## src/rtl/seg7_scroll_scan_if.sv

```systemverilog
// Signal bundle between the switch/register side and the 7-segment display block.
// The master drives the message and scroll controls; the slave (the display
// block) returns the segment/anode pins and the current rotation index.
// When SEG7_DIM_EN is defined the bundle also carries the dim[1:0] brightness input.
interface seg7_scroll_scan_if #(
   parameter int NUM_DIGITS = 4,
   parameter int MSG_LEN    = 4
);
   localparam int PW = $clog2(MSG_LEN);

   logic [4*MSG_LEN-1:0]  msg;
   logic [PW-1:0]         offset;
   logic                  mode;
   logic                  dir;
   logic                  pause;
`ifdef SEG7_DIM_EN
   logic [1:0]            dim;
`endif
   logic [6:0]            SEG7;
   logic [NUM_DIGITS-1:0] AN;
   logic [PW-1:0]         pos;

`ifdef SEG7_DIM_EN
   modport master (output msg, offset, mode, dir, pause, dim, input SEG7, AN, pos);
   modport slave  (input msg, offset, mode, dir, pause, dim, output SEG7, AN, pos);
`else
   modport master (output msg, offset, mode, dir, pause, input SEG7, AN, pos);
   modport slave  (input msg, offset, mode, dir, pause, output SEG7, AN, pos);
`endif
endinterface

```

## src/rtl/seg7_scroll_scan.sv

```systemverilog
// Time-multiplexed 7-segment message display with static or automatic rotation.
// Digit k (AN[k], k=0 leftmost) shows message char (pos+k) mod MSG_LEN.
// pos comes from a static offset (mode=0) or a pausable scroll (mode=1).
// Optional feature macro: SEG7_DIM_EN adds dim[1:0], shortening the portion
// of each digit slot during which the anode is enabled.
module seg7_scroll_scan #(
   parameter int NUM_DIGITS = 4,
   parameter int MSG_LEN    = 4,
   parameter int SCAN_DIV   = 50000,
   parameter int SCROLL_DIV = 25000000
) (
   input  logic                 Clock,
   input  logic                 Resetn,
   seg7_scroll_scan_if.slave    bus
);
   localparam int PW  = $clog2(MSG_LEN);
   localparam int DW  = (NUM_DIGITS > 1) ? $clog2(NUM_DIGITS) : 1;
   localparam int SCW = $clog2(SCAN_DIV);
   localparam int RCW = $clog2(SCROLL_DIV);
   localparam int SW  = PW + DW + 1;

   localparam logic [SCW-1:0] SCAN_LAST   = SCW'(SCAN_DIV - 1);
   localparam logic [RCW-1:0] SCROLL_LAST = RCW'(SCROLL_DIV - 1);
   localparam logic [DW-1:0]  DIG_LAST    = DW'(NUM_DIGITS - 1);
   localparam logic [PW-1:0]  POS_LAST    = PW'(MSG_LEN - 1);
   localparam logic [PW:0]    OFF_LIMIT   = (PW + 1)'(MSG_LEN);
   localparam logic [SW-1:0]  MSG_LEN_W   = SW'(MSG_LEN);

   typedef enum logic [1:0] {
      ST_STATIC = 2'd0,
      ST_SCROLL = 2'd1,
      ST_HOLD   = 2'd2
   } state_t;

   state_t                state_q, state_d;
   logic [PW-1:0]         pos_q, pos_d;
   logic [RCW-1:0]        scroll_cnt_q, scroll_cnt_d;
   logic [SCW-1:0]        scan_cnt;
   logic [DW-1:0]         digit_sel;
   logic [6:0]            seg_q;
   logic [NUM_DIGITS-1:0] an_q, an_d;
   logic [SW-1:0]         char_sum, char_idx;
   logic [3:0]            char_code;
   logic [PW-1:0]         offset_safe, pos_step;

   // Active-low segment patterns, bit order gfedcba.
   function automatic logic [6:0] seg7_decode(input logic [3:0] code);
      case (code)
         4'h0: seg7_decode = 7'h40;
         4'h1: seg7_decode = 7'h79;
         4'h2: seg7_decode = 7'h24;
         4'h3: seg7_decode = 7'h30;
         4'h4: seg7_decode = 7'h19;
         4'h5: seg7_decode = 7'h12;
         4'h6: seg7_decode = 7'h02;
         4'h7: seg7_decode = 7'h78;
         4'h8: seg7_decode = 7'h00;
         4'h9: seg7_decode = 7'h10;
         4'hA: seg7_decode = 7'h08;
         4'hB: seg7_decode = 7'h03;
         4'hC: seg7_decode = 7'h46;
         4'hD: seg7_decode = 7'h21;
         4'hE: seg7_decode = 7'h06;
         default: seg7_decode = 7'h0E;
      endcase
   endfunction

   // Digit slot timer: advances digit_sel once per SCAN_DIV clocks, in every state.
   always_ff @(posedge Clock or negedge Resetn) begin
      if (!Resetn) begin
         scan_cnt  <= '0;
         digit_sel <= '0;
      end else if (scan_cnt == SCAN_LAST) begin
         // NOTE: state registers use non-blocking assignments so every flop samples pre-edge values.
         scan_cnt  <= '0;
         digit_sel <= (digit_sel == DIG_LAST) ? '0 : digit_sel + 1'b1;
      end else begin
         scan_cnt <= scan_cnt + 1'b1;
      end
   end

   // Character shown on the currently selected digit, plus the anode pattern for it.
   always_comb begin
      // NOTE: every combinational output gets a default first, so no path can infer a latch.
      char_sum  = SW'(pos_q) + SW'(digit_sel);
      char_idx  = char_sum % MSG_LEN_W;
      char_code = bus.msg[{char_idx, 2'b00} +: 4];
      an_d      = ~(NUM_DIGITS'(1) << digit_sel);
`ifdef SEG7_DIM_EN
      if ((32'(scan_cnt) << 2) >= ((32'(bus.dim) + 32'd1) * 32'(SCAN_DIV) & ~32'd3))
         an_d = '1;
`endif
   end

   // Output pins: anodes and segments update together one clock after the selection.
   always_ff @(posedge Clock or negedge Resetn) begin
      if (!Resetn) begin
         seg_q <= 7'h7F;
         an_q  <= '1;
      end else begin
         seg_q <= seg7_decode(char_code);
         an_q  <= an_d;
      end
   end

   // Rotation candidates: validated static offset and one scroll step in the chosen direction.
   always_comb begin
      offset_safe = ({1'b0, bus.offset} < OFF_LIMIT) ? bus.offset : '0;
      if (bus.dir)
         pos_step = (pos_q == '0) ? POS_LAST : pos_q - 1'b1;
      else
         pos_step = (pos_q == POS_LAST) ? '0 : pos_q + 1'b1;
   end

   // Rotation FSM next state: mode wins over pause; HOLD freezes both pos and the scroll count.
   always_comb begin
      state_d      = state_q;
      pos_d        = pos_q;
      scroll_cnt_d = scroll_cnt_q;
      case (state_q)
         ST_STATIC: begin
            scroll_cnt_d = '0;
            if (bus.mode) state_d = ST_SCROLL;
            else          pos_d   = offset_safe;
         end
         ST_SCROLL: begin
            if (!bus.mode) begin
               state_d      = ST_STATIC;
               pos_d        = offset_safe;
               scroll_cnt_d = '0;
            end else if (bus.pause) begin
               state_d = ST_HOLD;
            end else if (scroll_cnt_q == SCROLL_LAST) begin
               scroll_cnt_d = '0;
               pos_d        = pos_step;
            end else begin
               scroll_cnt_d = scroll_cnt_q + 1'b1;
            end
         end
         ST_HOLD: begin
            if (!bus.mode) begin
               state_d      = ST_STATIC;
               pos_d        = offset_safe;
               scroll_cnt_d = '0;
            end else if (!bus.pause) begin
               state_d = ST_SCROLL;
            end
         end
         default: begin
            state_d      = ST_STATIC;
            pos_d        = '0;
            scroll_cnt_d = '0;
         end
      endcase
   end

   // Rotation FSM state register.
   always_ff @(posedge Clock or negedge Resetn) begin
      if (!Resetn) begin
         state_q      <= ST_STATIC;
         pos_q        <= '0;
         scroll_cnt_q <= '0;
      end else begin
         state_q      <= state_d;
         pos_q        <= pos_d;
         scroll_cnt_q <= scroll_cnt_d;
      end
   end

   assign bus.SEG7 = seg_q;
   assign bus.AN   = an_q;
   assign bus.pos  = pos_q;
endmodule

```

## src/flat_wrapper.sv

```systemverilog
// flat-port wrapper written by rule: the top's interface ports become plain ports
module seg7_scroll_scan_flat 
#(
   parameter int NUM_DIGITS = 4,
   parameter int MSG_LEN    = 4,
   parameter int SCAN_DIV   = 50000,
   parameter int SCROLL_DIV = 25000000
)
  (Clock, Resetn, bus_msg, bus_offset, bus_mode, bus_dir, bus_pause, bus_SEG7, bus_AN, bus_pos);
  seg7_scroll_scan_if #(.NUM_DIGITS(NUM_DIGITS), .MSG_LEN(MSG_LEN)) bus_i ();
  input  logic Clock;
  input  logic Resetn;
  input wire logic [$bits(bus_i.msg)-1:0] bus_msg;
  input wire logic [$bits(bus_i.offset)-1:0] bus_offset;
  input wire logic [$bits(bus_i.mode)-1:0] bus_mode;
  input wire logic [$bits(bus_i.dir)-1:0] bus_dir;
  input wire logic [$bits(bus_i.pause)-1:0] bus_pause;
  output wire logic [$bits(bus_i.SEG7)-1:0] bus_SEG7;
  output wire logic [$bits(bus_i.AN)-1:0] bus_AN;
  output wire logic [$bits(bus_i.pos)-1:0] bus_pos;
  assign bus_i.msg = bus_msg;
  assign bus_i.offset = bus_offset;
  assign bus_i.mode = bus_mode;
  assign bus_i.dir = bus_dir;
  assign bus_i.pause = bus_pause;
  assign bus_SEG7 = bus_i.SEG7;
  assign bus_AN = bus_i.AN;
  assign bus_pos = bus_i.pos;
  seg7_scroll_scan #(.NUM_DIGITS(NUM_DIGITS), .MSG_LEN(MSG_LEN), .SCAN_DIV(SCAN_DIV), .SCROLL_DIV(SCROLL_DIV)) u_core (.Clock(Clock), .Resetn(Resetn), .bus(bus_i));
endmodule
```

## config.mk

```make
export PLATFORM = asap7
export DESIGN_NAME = seg7_scroll_scan_flat
export DESIGN_NICKNAME = d
export VERILOG_FILES = /design/src/rtl/seg7_scroll_scan_if.sv /design/src/rtl/seg7_scroll_scan.sv /design/src/flat_wrapper.sv
export SDC_FILE = /design/constraint.sdc
export NUM_CORES = 1
export LEC_CHECK = 0
export ABC_AREA = 1
export BUFFER_PORTS_ARGS = -buffer_cell BUFx2_ASAP7_75t_R
export CAP_MARGIN = 40
export CORE_MARGIN = 1
export CORE_UTILIZATION = 35
export CORNER = TC
export CTS_CLUSTER_DIAMETER = 8
export DETAILED_ROUTE_END_ITERATION = 8
export HOLD_SLACK_MARGIN = 15.0
export PLACE_DENSITY = 0.56
export SLEW_MARGIN = 10
export SYNTH_ARGS = -nofsm -noshare
export SYNTH_HDL_FRONTEND = slang
export SYNTH_SLANG_ARGS = --single-unit
```

## constraint.sdc

```tcl
# times in ps, capacitances in fF
create_clock -name Clock -period 480 [get_ports Clock]
set_input_delay 0 -clock Clock [delete_from_list [all_inputs] [get_ports Clock]]
set_output_delay 0 -clock Clock [all_outputs]
set_load 2 [all_outputs]
```

==> results.sh, run 1 <==
export IMPL_drtPass1Iterations=3
export IMPL_cts_tree="done"
export IMPL_cellPowerDensity_nw_per_um2=6307
export IMPL_worst_setup_path_type="flip-flop to flip-flop"
export IMPL_ir_drop_v=0.001590
export IMPL_crit_path_start_kind="flip-flop"
export IMPL_timing_final_max_slew_violations=0
export IMPL_timing_final_setup_violations=0
export IMPL_setup_worst_path_end_class="flip-flop"
export IMPL_post_layout_total_power_w=0.0004207
export IMPL_slew_headroom_pct=55.61
export IMPL_overflow=0
export IMPL_hpwlAfterDp_microns=708.3
export IMPL_drc=0
export IMPL_postSynthCellCount=413
export IMPL_crit_path_frequent_cell="BUFx2"
export IMPL_io_buffers=35
export IMPL_vias_per_cell=5.700
export IMPL_pin_count_of_the_biggest_net_entering_global_routing=32
export IMPL_yosysUniqueCellTypes=35
export IMPL_std_cell_rows=46
export IMPL_synth_sequential_area_ratio_pct=39.72
export IMPL_route_detailed_wl_per_inst_microns=1.440
export IMPL_final_hold_viol_count=0
export IMPL_vias=3642
export IMPL_post_route_period_util_pct=78.61
export IMPL_gpl_final_weighted_congestion=0.5271
export IMPL_synthesis_yosys_warnings=1
export IMPL_grt_util_all_layers_pct=5.798
export IMPL_antennaDiodeCount=0
export IMPL_crit_family="simple AND/OR/NAND/NOR gates"
export IMPL_cts_made_buffers=9
export IMPL_die_h_microns=14.58
export IMPL_yosys_area_top_type="DFFASRHQNx1"
export IMPL_antenna_violating_nets_post_route=0
export IMPL_grt_pass1_wl_microns=1613
export IMPL_totalWireLength_microns=920
export IMPL_syn_area_per_cell_sq_um=0.1340
export IMPL_floorplan_die_area_sq_um=212.5
export IMPL_sequential_cell_area_in_the_final_layout_sq_um=21.99
export IMPL_critPathBufInv=2
export IMPL_fin_skew_ps=3.438
export IMPL_hold_path_class="input port to flip-flop"
export IMPL_path_clk_slew_ps=20
export IMPL_status="complete, no violations"
export IMPL_synth_top_cell_area_share_pct=39.72
export IMPL_placeableCoreArea_sq_um=155.6
export IMPL_detail_route_iter0_violations=90
export IMPL_clock_path_buffers=2
export IMPL_cts_sink_count=58
export IMPL_timing_fmax_mhz=2650
export IMPL_critical_path_max_stage_delay_ps=96
export IMPL_post_cts_repair_setup_buffers=0
export IMPL_worst_ep_arrival_time_ps=422
export IMPL_cellLeakagePower_nw=44.71
export IMPL_start_util_pct=35.58
export IMPL_cts_root_buffer="BUFx4"
export IMPL_area_growth_pct=20.49
export IMPL_period_minus_slack_ps=377.3
export IMPL_post_synth_instance_area_sq_um=55.36
export IMPL_synth_ff_latch_count=58
export IMPL_final_setup_worst_slack_ps=102.7
export IMPL_rsz0062_at_grt="false"
export IMPL_fraction_of_layout_instances_using_a_drive_strength_above_1_pct=27.42
export IMPL_via_count_of_the_first_global_routing_pass=3601
export IMPL_worst_slew_pin_transition_ps=142.0
export IMPL_clkLatencyLatePin_ps=62
export IMPL_place_ws_ps=120.7
export IMPL_worstPathMaxFanout=16
export IMPL_crit_path_cell_trace="NOR2x2 -> XNOR2x2 -> NAND2x1 -> NAND2x2 -> BUFx2 -> XOR2x1 -> OAI21x1 -> BUFx2"
export IMPL_layout_filler_cells=851
export IMPL_maxCapViolCount=0
export IMPL_ioPinCount=36
export IMPL_ctsHtreeMaxLevel=3
export IMPL_slowest_stage="DFFASRHQNx1"
export IMPL_fp_dieW_microns=14.58
export IMPL_num_nets_final=565
export IMPL_final_setup_tns_ps=0
export IMPL_multi_input_area_sq_um=29.51
export IMPL_required_time_at_the_worst_slack_endpoint_ps=525
export IMPL_post_synth_main_area_contributors="DFFASRHQNx1, NAND2x1, OAI21x1"
export IMPL_post_route_util_pct=42.87
-- cells in the final DEF (no fill, tap or decap), types with 4 or more instances in the layout --
master,synthesis,layout
NAND2x1,85,85
BUFx2,2,65
INVx1,62,62
DFFASRHQNx1,58,58
TIEHIx1,1,58
OAI21x1,32,32
AND3x1,30,30
NOR2x1,26,26
AND2x2,15,15
XOR2x2,15,15
NAND2x2,12,12
AO21x1,10,10
BUFx4,0,9
NAND3x1,7,7
AOI21x1,7,7
NOR2x2,6,6
AND4x1,5,5
OR3x1,5,5
OR2x2,4,4
INVx2,4,4
OA21x2,4,4
-- stage by stage --
step                      hold slack [ps]  cells  area, sq um
after floorplan                    -26.67    470        57.85
after global placement              27.88    593        62.48
after detailed placement            28.41    593        62.48
after CTS                           15.87    638        66.63
after global routing                18.66    639        66.70
final                               18.13    639        66.70
-- worst reg2reg max path: stages (launching register included) --
cell         delay [ps]
DFFASRHQNx1          96
NOR2x2               66
XNOR2x2              65
NAND2x1              27
NAND2x2              17
BUFx2                25
XOR2x1               28
OAI21x1              17
BUFx2                20
-- cells by family (layout without fill, tap and decap cells) --
family	Yosys count	in the layout	synth area share, %
DFF	58	58	39.72
xor gates and xnor gates	19	19	5.531
buffers and inverters	73	150	6.900
other	1	58	0.07901
and+or+nand+nor	203	203	35.63
AOI/OAI and AO/OA	59	59	12.14
-- synth_stat cells --
cell,n
NAND2x1,85
INVx1,62
DFFASRHQNx1,58
OAI21x1,32
AND3x1,30
NOR2x1,26
AND2x2,15
XOR2x2,15
NAND2x2,12
AO21x1,10
AOI21x1,7
NAND3x1,7
NOR2x2,6
AND4x1,5
OR3x1,5
INVx2,4
OA21x2,4
OR2x2,4
XNOR2x2,3
AND2x4,2
AOI211x1,2
BUFx2,2
BUFx3,2
BUFx6f,2
NOR3x1,2
OR4x1,2
AND3x2,1
AND5x1,1
AO22x1,1
AO32x1,1
AOI22x1,1
BUFx12f,1
OAI22x1,1
TIEHIx1,1
XOR2x1,1
-- flip-flops by register name, indices dropped and copies added (netlist names) --
register / count
u_core.bus.AN: 4
u_core.bus.SEG7: 7
u_core.bus.pos: 2
u_core.digit_sel: 2
u_core.scan_cnt: 16
u_core.scroll_cnt_q: 25
u_core.state_q: 2
-- where the power goes --
part | switching (W) | internal (W) | total, W
Clock | 0.0000542 | 0.0000751 | 0.000129
Combinational | 0.000105 | 0.0000716 | 0.000177
Sequential | 0.00000740 | 0.000107 | 0.000115
Total | 0.000167 | 0.000254 | 0.000421
-- timing repair --
action                    4_1_cts  5_1_grt
hold endpoints to repair       35        1
hold buffers                   29        1
resized for setup               0        0
-- path summary, 6_finish.rpt --
path / start / endpoint / slack, ps / cells past startpoint
min: bus_msg[13] / u_core.bus.SEG7[6] / 18 / 8
max: u_core.bus.pos[0] / u_core.bus.SEG7[1] / 103 / 8
max reg2reg: u_core.bus.pos[0] / u_core.bus.SEG7[1] / 103 / 8
max in group asynchronous: Resetn / u_core.bus.AN[2] / 386 / 5
min reg2reg: u_core.scan_cnt[0] / u_core.scan_cnt[0] / 55 / 0
min in group asynchronous: Resetn / u_core.scroll_cnt_q[19] / 21 / 5
-- metal layers --
layer	GRT usage, %	share of wire, %	wire (microns)	up-vias
M1	-	-	-	1494
M2	12.15	39	362	2012
M3	11.95	51	469	106
M4	1.888	6.1	56	30
M5	2.299	3.5	32	0
M6	0	0	0	0
M7	0	0	0	-
-- area by class of cell --
type,count,area share [%]
multi-input combinational,281,44.24
sequential,58,32.96
timing repair buffer,68,7.497
inverter,66,4.415
tap,92,4.022
tie,58,3.803
clock buffer,14,2.820
clock inverter,2,0.2404
Power figures use the tool's default switching activity.
==> inputs of run 2 (changes only) <==
PLACE_DENSITY = 0.57   (was 0.56)
clock period = 310 ps   (was 480 ps; I/O delays follow)
==> run 2 against run 1 <==
Compared with the run above: critical path depth is 2 higher; register-to-register slack worse by 100 ps; combinational power increased by 65%; critical endpoint is now u_core.bus.SEG7[5]; largest cell class unchanged.
==> results.sh, run 2 (synthesis results as in run 1) <==
export IMPL_wl_m4_microns=59
export IMPL_cts_sink_count=58
export IMPL_period_minus_slack_ps=307.0
export IMPL_critical_path_max_stage_delay_ps=67
export IMPL_die_h_microns=14.58
export IMPL_start_util_pct=35.58
export IMPL_timing_final_max_slew_violations=0
export IMPL_cellPowerDensity_nw_per_um2=9370
export IMPL_io_buffers=35
export IMPL_crit_path_frequent_cell="NAND2x1"
export IMPL_vias=3787
export IMPL_final_cell_mix="NAND2x1, BUFx2, INVx1"
export IMPL_detail_route_iter0_violations=67
export IMPL_slowest_stage="DFFASRHQNx1"
export IMPL_area_growth_pct=24.73
export IMPL_final_hold_viol_count=0
export IMPL_std_cell_rows=46
export IMPL_totalWireLength_microns=944
export IMPL_cellLeakagePower_nw=48.67
export IMPL_globalRoutem2Util_pct=12.32
export IMPL_placeableCoreArea_sq_um=155.6
export IMPL_rsz0062_at_grt="true"
export IMPL_clock_path_buffers=2
export IMPL_fraction_of_layout_instances_using_a_drive_strength_above_1_pct=30.89
export IMPL_grt_pass1_wl_microns=1615
export IMPL_grtUsagem4_pct=1.813
export IMPL_ir_drop_v=0.002181
export IMPL_status="complete, no violations"
export IMPL_crit_path_start_kind="flip-flop"
export IMPL_num_nets_final=592
export IMPL_biggest_register="u_core.scroll_cnt_q"
export IMPL_busiest_layer="M2"
export IMPL_hold_path_class="input port to flip-flop"
export IMPL_r2r_slack_ps=3
export IMPL_hpwlAfterDp_microns=716.8
export IMPL_post_route_period_util_pct=99.02
export IMPL_timing_final_setup_violations=0
export IMPL_grt_util_all_layers_pct=5.880
export IMPL_worst_setup_path_type="flip-flop to flip-flop"
export IMPL_largest_register_ffs=25
export IMPL_layout_filler_cells=809
export IMPL_mostFrequentLayoutCell="NAND2x1"
export IMPL_gpl_final_weighted_congestion=0.5274
export IMPL_worst_ep_arrival_time_ps=350
export IMPL_maxCapViolCount=0
export IMPL_pin_count_of_the_biggest_net_entering_global_routing=29
export IMPL_setup_worst_path_end_class="flip-flop"
export IMPL_global_route_usage_m3_pct=12.09
export IMPL_timing_fmax_mhz=3258
export IMPL_post_layout_total_power_w=0.0006470
export IMPL_fin_hold_ws_ps=19.20
export IMPL_wl_m3_microns=486
export IMPL_clkLatencyLatePin_ps=62
export IMPL_fp_dieW_microns=14.58
export IMPL_antenna_violating_nets_post_route=0
export IMPL_overflow=0
export IMPL_floorplan_die_area_sq_um=212.5
export IMPL_ioPinCount=36
export IMPL_slew_headroom_pct=52.86
export IMPL_antennaDiodeCount=0
export IMPL_path_clk_slew_ps=20
export IMPL_cts_tree="done"
export IMPL_drc=0
export IMPL_cts_root_buffer="BUFx4"
export IMPL_fin_skew_ps=3.899
export IMPL_via_count_of_the_first_global_routing_pass=3685
export IMPL_drtPass1Iterations=3
export IMPL_worst_slew_pin_transition_ps=150.9
export IMPL_crit_path_cell_trace="BUFx3 -> XOR2x2 -> BUFx6f -> NAND2x1 -> NAND2x1 -> NAND2x1 -> NAND2x2 -> AND2x2 -> INVx1 -> OAI22x1"
export IMPL_ctsHtreeMaxLevel=3
export IMPL_cts_made_buffers=9
export IMPL_required_time_at_the_worst_slack_endpoint_ps=353
export IMPL_worstPathMaxFanout=12
export IMPL_drt_m2_wl_microns=358
export IMPL_vias_per_cell=5.695
export IMPL_multi_input_area_sq_um=29.57
export IMPL_sequential_cell_area_in_the_final_layout_sq_um=21.99
export IMPL_route_detailed_wl_per_inst_microns=1.420
run 2: critical path, delay by kind of cell, from the launching register on:
kind                      cells  cell delay [ps]
AOI/OAI and AO/OA             1               16
and+or+nand+nor               5              100
buffers and inverters         3               65
DFF                           1               67
xor gates and xnor gates      1               35
run 2: cell type report:
class / count / share of cell area (%)
inverter: 66 / 4.265
tie: 58 / 3.674
timing repair buffer: 95 / 10.92
clock buffer: 14 / 2.492
sequential: 58 / 31.84
clock inverter: 1 / 0.1056
tap: 92 / 3.885
multi-input combinational: 281 / 42.82
run 2: through the flow:
step	cells	setup TNS [ps]	cell area [sq um]	setup slack, ps	utilization [%]
after floorplan	470	0	57.85	5.050	-
after global placement	609	-9.637	64.05	-4.128	41.16
after detailed placement	609	-22.63	64.05	-8.170	41.16
after CTS	659	0	68.48	1.885	44.01
after global routing	665	-9.934	69.05	-4.934	44.38
final	665	0	69.05	3.040	44.38
run 2: timing repair:
item | 4_1_cts | 5_1_grt
hold buffers | 33 | 1
setup buffers | 2 | 5
setup endpoints to repair | 4 | 6
hold endpoints to repair | 37 | 1
pin swaps | 1 | 4
gates resized for setup | 0 | 1
run 2: path summary, 6_finish.rpt:
check                                    from                 endpoint  cells past startpoint
min                                 bus_pause        u_core.bus.pos[0]                      6
min reg2reg                u_core.scan_cnt[0]       u_core.scan_cnt[0]                      0
max in group asynchronous              Resetn         u_core.bus.AN[3]                      5
min in group asynchronous              Resetn  u_core.scroll_cnt_q[18]                      6
max                         u_core.bus.pos[0]       u_core.bus.SEG7[5]                     10
max reg2reg                 u_core.bus.pos[0]       u_core.bus.SEG7[5]                     10
run 2: power breakdown:
group          internal (W)  total [W]  switching [W]
registers          0.000166   0.000173     0.00000712
clock network      0.000102   0.000181      0.0000795
logic              0.000121   0.000292       0.000171
total              0.000389   0.000647       0.000258
run 2: layer usage:
layer	vias to the layer above	share of wire [%]
M1	1547	-
M2	2078	38
M3	128	51
M4	34	6.3
M5	0	4.1
M6	0	0
M7	-	0
==> inputs of run 3 (changes only) <==
CTS_BUF_LIST = BUFx2_ASAP7_75t_R BUFx4_ASAP7_75t_R BUFx8_ASAP7_75t_R   (was not set)
==> run 3 against run 2 <==
Compared with the run above: sequential cell count is the same; non-clock buffer count grew 1; wire length shrank 0.32%; via count shrank 0.34%; die area is the same; critical path type unchanged.
==> results.sh, run 3 (synthesis results as in run 1) <==
export IMPL_slew_headroom_pct=54.30
export IMPL_hpwlAfterDp_microns=716.8
export IMPL_worst_slew_pin_transition_ps=146.2
export IMPL_min_path_cells=6
export IMPL_worst_setup_path_type="flip-flop to flip-flop"
export IMPL_cts_tree="done"
export IMPL_biggest_register="u_core.scroll_cnt_q"
export IMPL_fp_dieW_microns=14.58
export IMPL_io_buffers=35
export IMPL_die_h_microns=14.58
export IMPL_via_count_of_the_first_global_routing_pass=3696
export IMPL_rsz0062_at_grt="true"
export IMPL_hold_start="bus_pause"
export IMPL_crit_path_cell_trace="BUFx6f -> NOR2x2 -> BUFx6f -> OAI21x1 -> NAND2x1 -> NAND2x1 -> NAND2x2 -> AND2x2 -> INVx1 -> OAI22x1"
export IMPL_post_layout_total_power_w=0.0006329
export IMPL_cellPowerDensity_nw_per_um2=9175
export IMPL_fin_hold_ws_ps=19.20
export IMPL_path_clk_slew_ps=20
export IMPL_cts_root_buffer="BUFx4"
export IMPL_grt_pass1_wl_microns=1620
export IMPL_drc=0
export IMPL_sink_of_the_worst_hold_path="u_core.bus.pos[0]"
export IMPL_fin_skew_ps=3.660
export IMPL_worstPathMaxFanout=12
export IMPL_worst_r2r_startpoint="u_core.bus.pos[0]"
export IMPL_vias_per_cell=5.667
export IMPL_cts_made_buffers=9
export IMPL_totalWireLength_microns=941
export IMPL_start_util_pct=35.58
export IMPL_critical_path_max_stage_delay_ps=67
export IMPL_crit_family="simple AND/OR/NAND/NOR gates"
export IMPL_floorplan_die_area_sq_um=212.5
export IMPL_mostFrequentLayoutCell="NAND2x1"
export IMPL_ctsHtreeMaxLevel=3
export IMPL_timing_fmax_mhz=3270
export IMPL_worst_ep_arrival_time_ps=349
export IMPL_overflow=0
export IMPL_stdcell_area_sq_um=68.98
export IMPL_final_setup_worst_slack_ps=4.189
export IMPL_vias=3774
export IMPL_post_route_util_pct=44.33
export IMPL_post_route_period_util_pct=98.65
export IMPL_hold_path_class="input port to flip-flop"
export IMPL_clkLatencyLatePin_ps=62
export IMPL_clock_path_buffers=2
export IMPL_r2r_cells=10
export IMPL_num_nets_final=593
export IMPL_area_growth_pct=24.60
export IMPL_critPathBufInv=3
export IMPL_cts_sink_count=58
export IMPL_required_time_at_the_worst_slack_endpoint_ps=353
export IMPL_gpl_final_weighted_congestion=0.5274
export IMPL_grt_util_all_layers_pct=5.880
export IMPL_ioPinCount=36
export IMPL_antennaDiodeCount=0
export IMPL_setup_worst_path_end_class="flip-flop"
export IMPL_final_cell_mix="NAND2x1, BUFx2, INVx1"
export IMPL_drtPass1Iterations=3
export IMPL_placeableCoreArea_sq_um=155.6
export IMPL_crit_path_start_kind="flip-flop"
export IMPL_timing_final_setup_violations=0
export IMPL_std_cell_rows=46
export IMPL_critical_path_cell_count=10
export IMPL_dpl_cell_area_sq_um=64.05
export IMPL_pin_count_of_the_biggest_net_entering_global_routing=29
export IMPL_slowest_stage="DFFASRHQNx1"
export IMPL_timing_final_max_slew_violations=0
export IMPL_place_ws_ps=-8.170
export IMPL_layout_filler_cells=811
export IMPL_rr_endpoint="u_core.bus.SEG7[5]"
export IMPL_period_minus_slack_ps=305.8
export IMPL_largest_register_ffs=25
export IMPL_ir_drop_v=0.002166
export IMPL_status="complete, no violations"
export IMPL_final_hold_viol_count=0
export IMPL_detail_route_iter0_violations=62
export IMPL_antenna_violating_nets_post_route=0
export IMPL_fraction_of_layout_instances_using_a_drive_strength_above_1_pct=31.01
export IMPL_cellLeakagePower_nw=48.59
export IMPL_maxCapViolCount=0
export IMPL_route_detailed_wl_per_inst_microns=1.413
export IMPL_r2r_slack_ps=4
## run 3: changes by cell type in the layout (fill, tap and decap cells not counted), sizes merged
cell,previous run,this run
INV,67,68
## run 3: layout make-up
| type | count | area (sq um) | area share, % |
|---|---|---|---|
| Timing Repair Buffer | 96 | 7.611 | 11.03 |
| Inverter | 66 | 2.945 | 4.270 |
| Clock buffer | 13 | 1.516 | 2.198 |
| Multi-Input combinational cell | 281 | 29.57 | 42.87 |
| Clock inverter | 2 | 0.1312 | 0.1902 |
| Sequential cell | 58 | 21.99 | 31.87 |
| Tap cell | 92 | 2.683 | 3.889 |
| Tie cell | 58 | 2.537 | 3.678 |
## run 3: what timing repair did
action                                 4_1_cts  5_1_grt
hold buffers                                34        1
gates resized for setup                      0        1
pin swaps                                    1        2
endpoints found under the hold margin       37        1
setup endpoints to repair                    4        6
setup buffers                                2        5
## run 3: report_power, final
group | switching, W | internal (W) | total, W
Combinational | 0.000171 | 0.000121 | 0.000291
Clock | 0.0000789 | 0.0000892 | 0.000168
Sequential | 0.00000712 | 0.000166 | 0.000173
Total | 0.000257 | 0.000376 | 0.000633
## run 3: worst min-delay path, stage by stage
cell and delay [ps]:
BUFx2 16, BUFx2 17, BUFx2 20, AOI22x1 14
AOI21x1 11, AO21x1 17
## run 3: how the worst max path moves through the flow
stage          slack, ps                       to                start
6_report               4       u_core.bus.SEG7[5]    u_core.bus.pos[0]
5_1_grt               -6       u_core.bus.SEG7[3]    u_core.bus.pos[0]
3_3_place_gp          -4       u_core.bus.SEG7[3]  u_core.digit_sel[0]
4_1_cts                2  u_core.scroll_cnt_q[15]    u_core.state_q[0]
3_5_place_dp          -8       u_core.bus.SEG7[5]  u_core.digit_sel[0]
2_1_floorplan          5  u_core.scroll_cnt_q[10]    u_core.state_q[0]
## run 3: metrics by stage
stage               std cells  TNS [ps]
finish                    666         0
global route              666    -10.84
CTS                       660         0
detailed placement        609    -22.63
global placement          609    -9.637
floorplan                 470         0
## run 3: layer usage
metal | wire length (microns) | vias to the layer above | share of wire [%] | global-route usage [%]
M6 | 0 | 0 | 0 | 0
M7 | 0 | - | 0 | 0
M5 | 38 | 2 | 4.0 | 2.436
M2 | 357 | 2056 | 38 | 12.37
M4 | 60 | 34 | 6.4 | 1.813
M1 | - | 1549 | - | -
M3 | 483 | 133 | 51 | 12.09
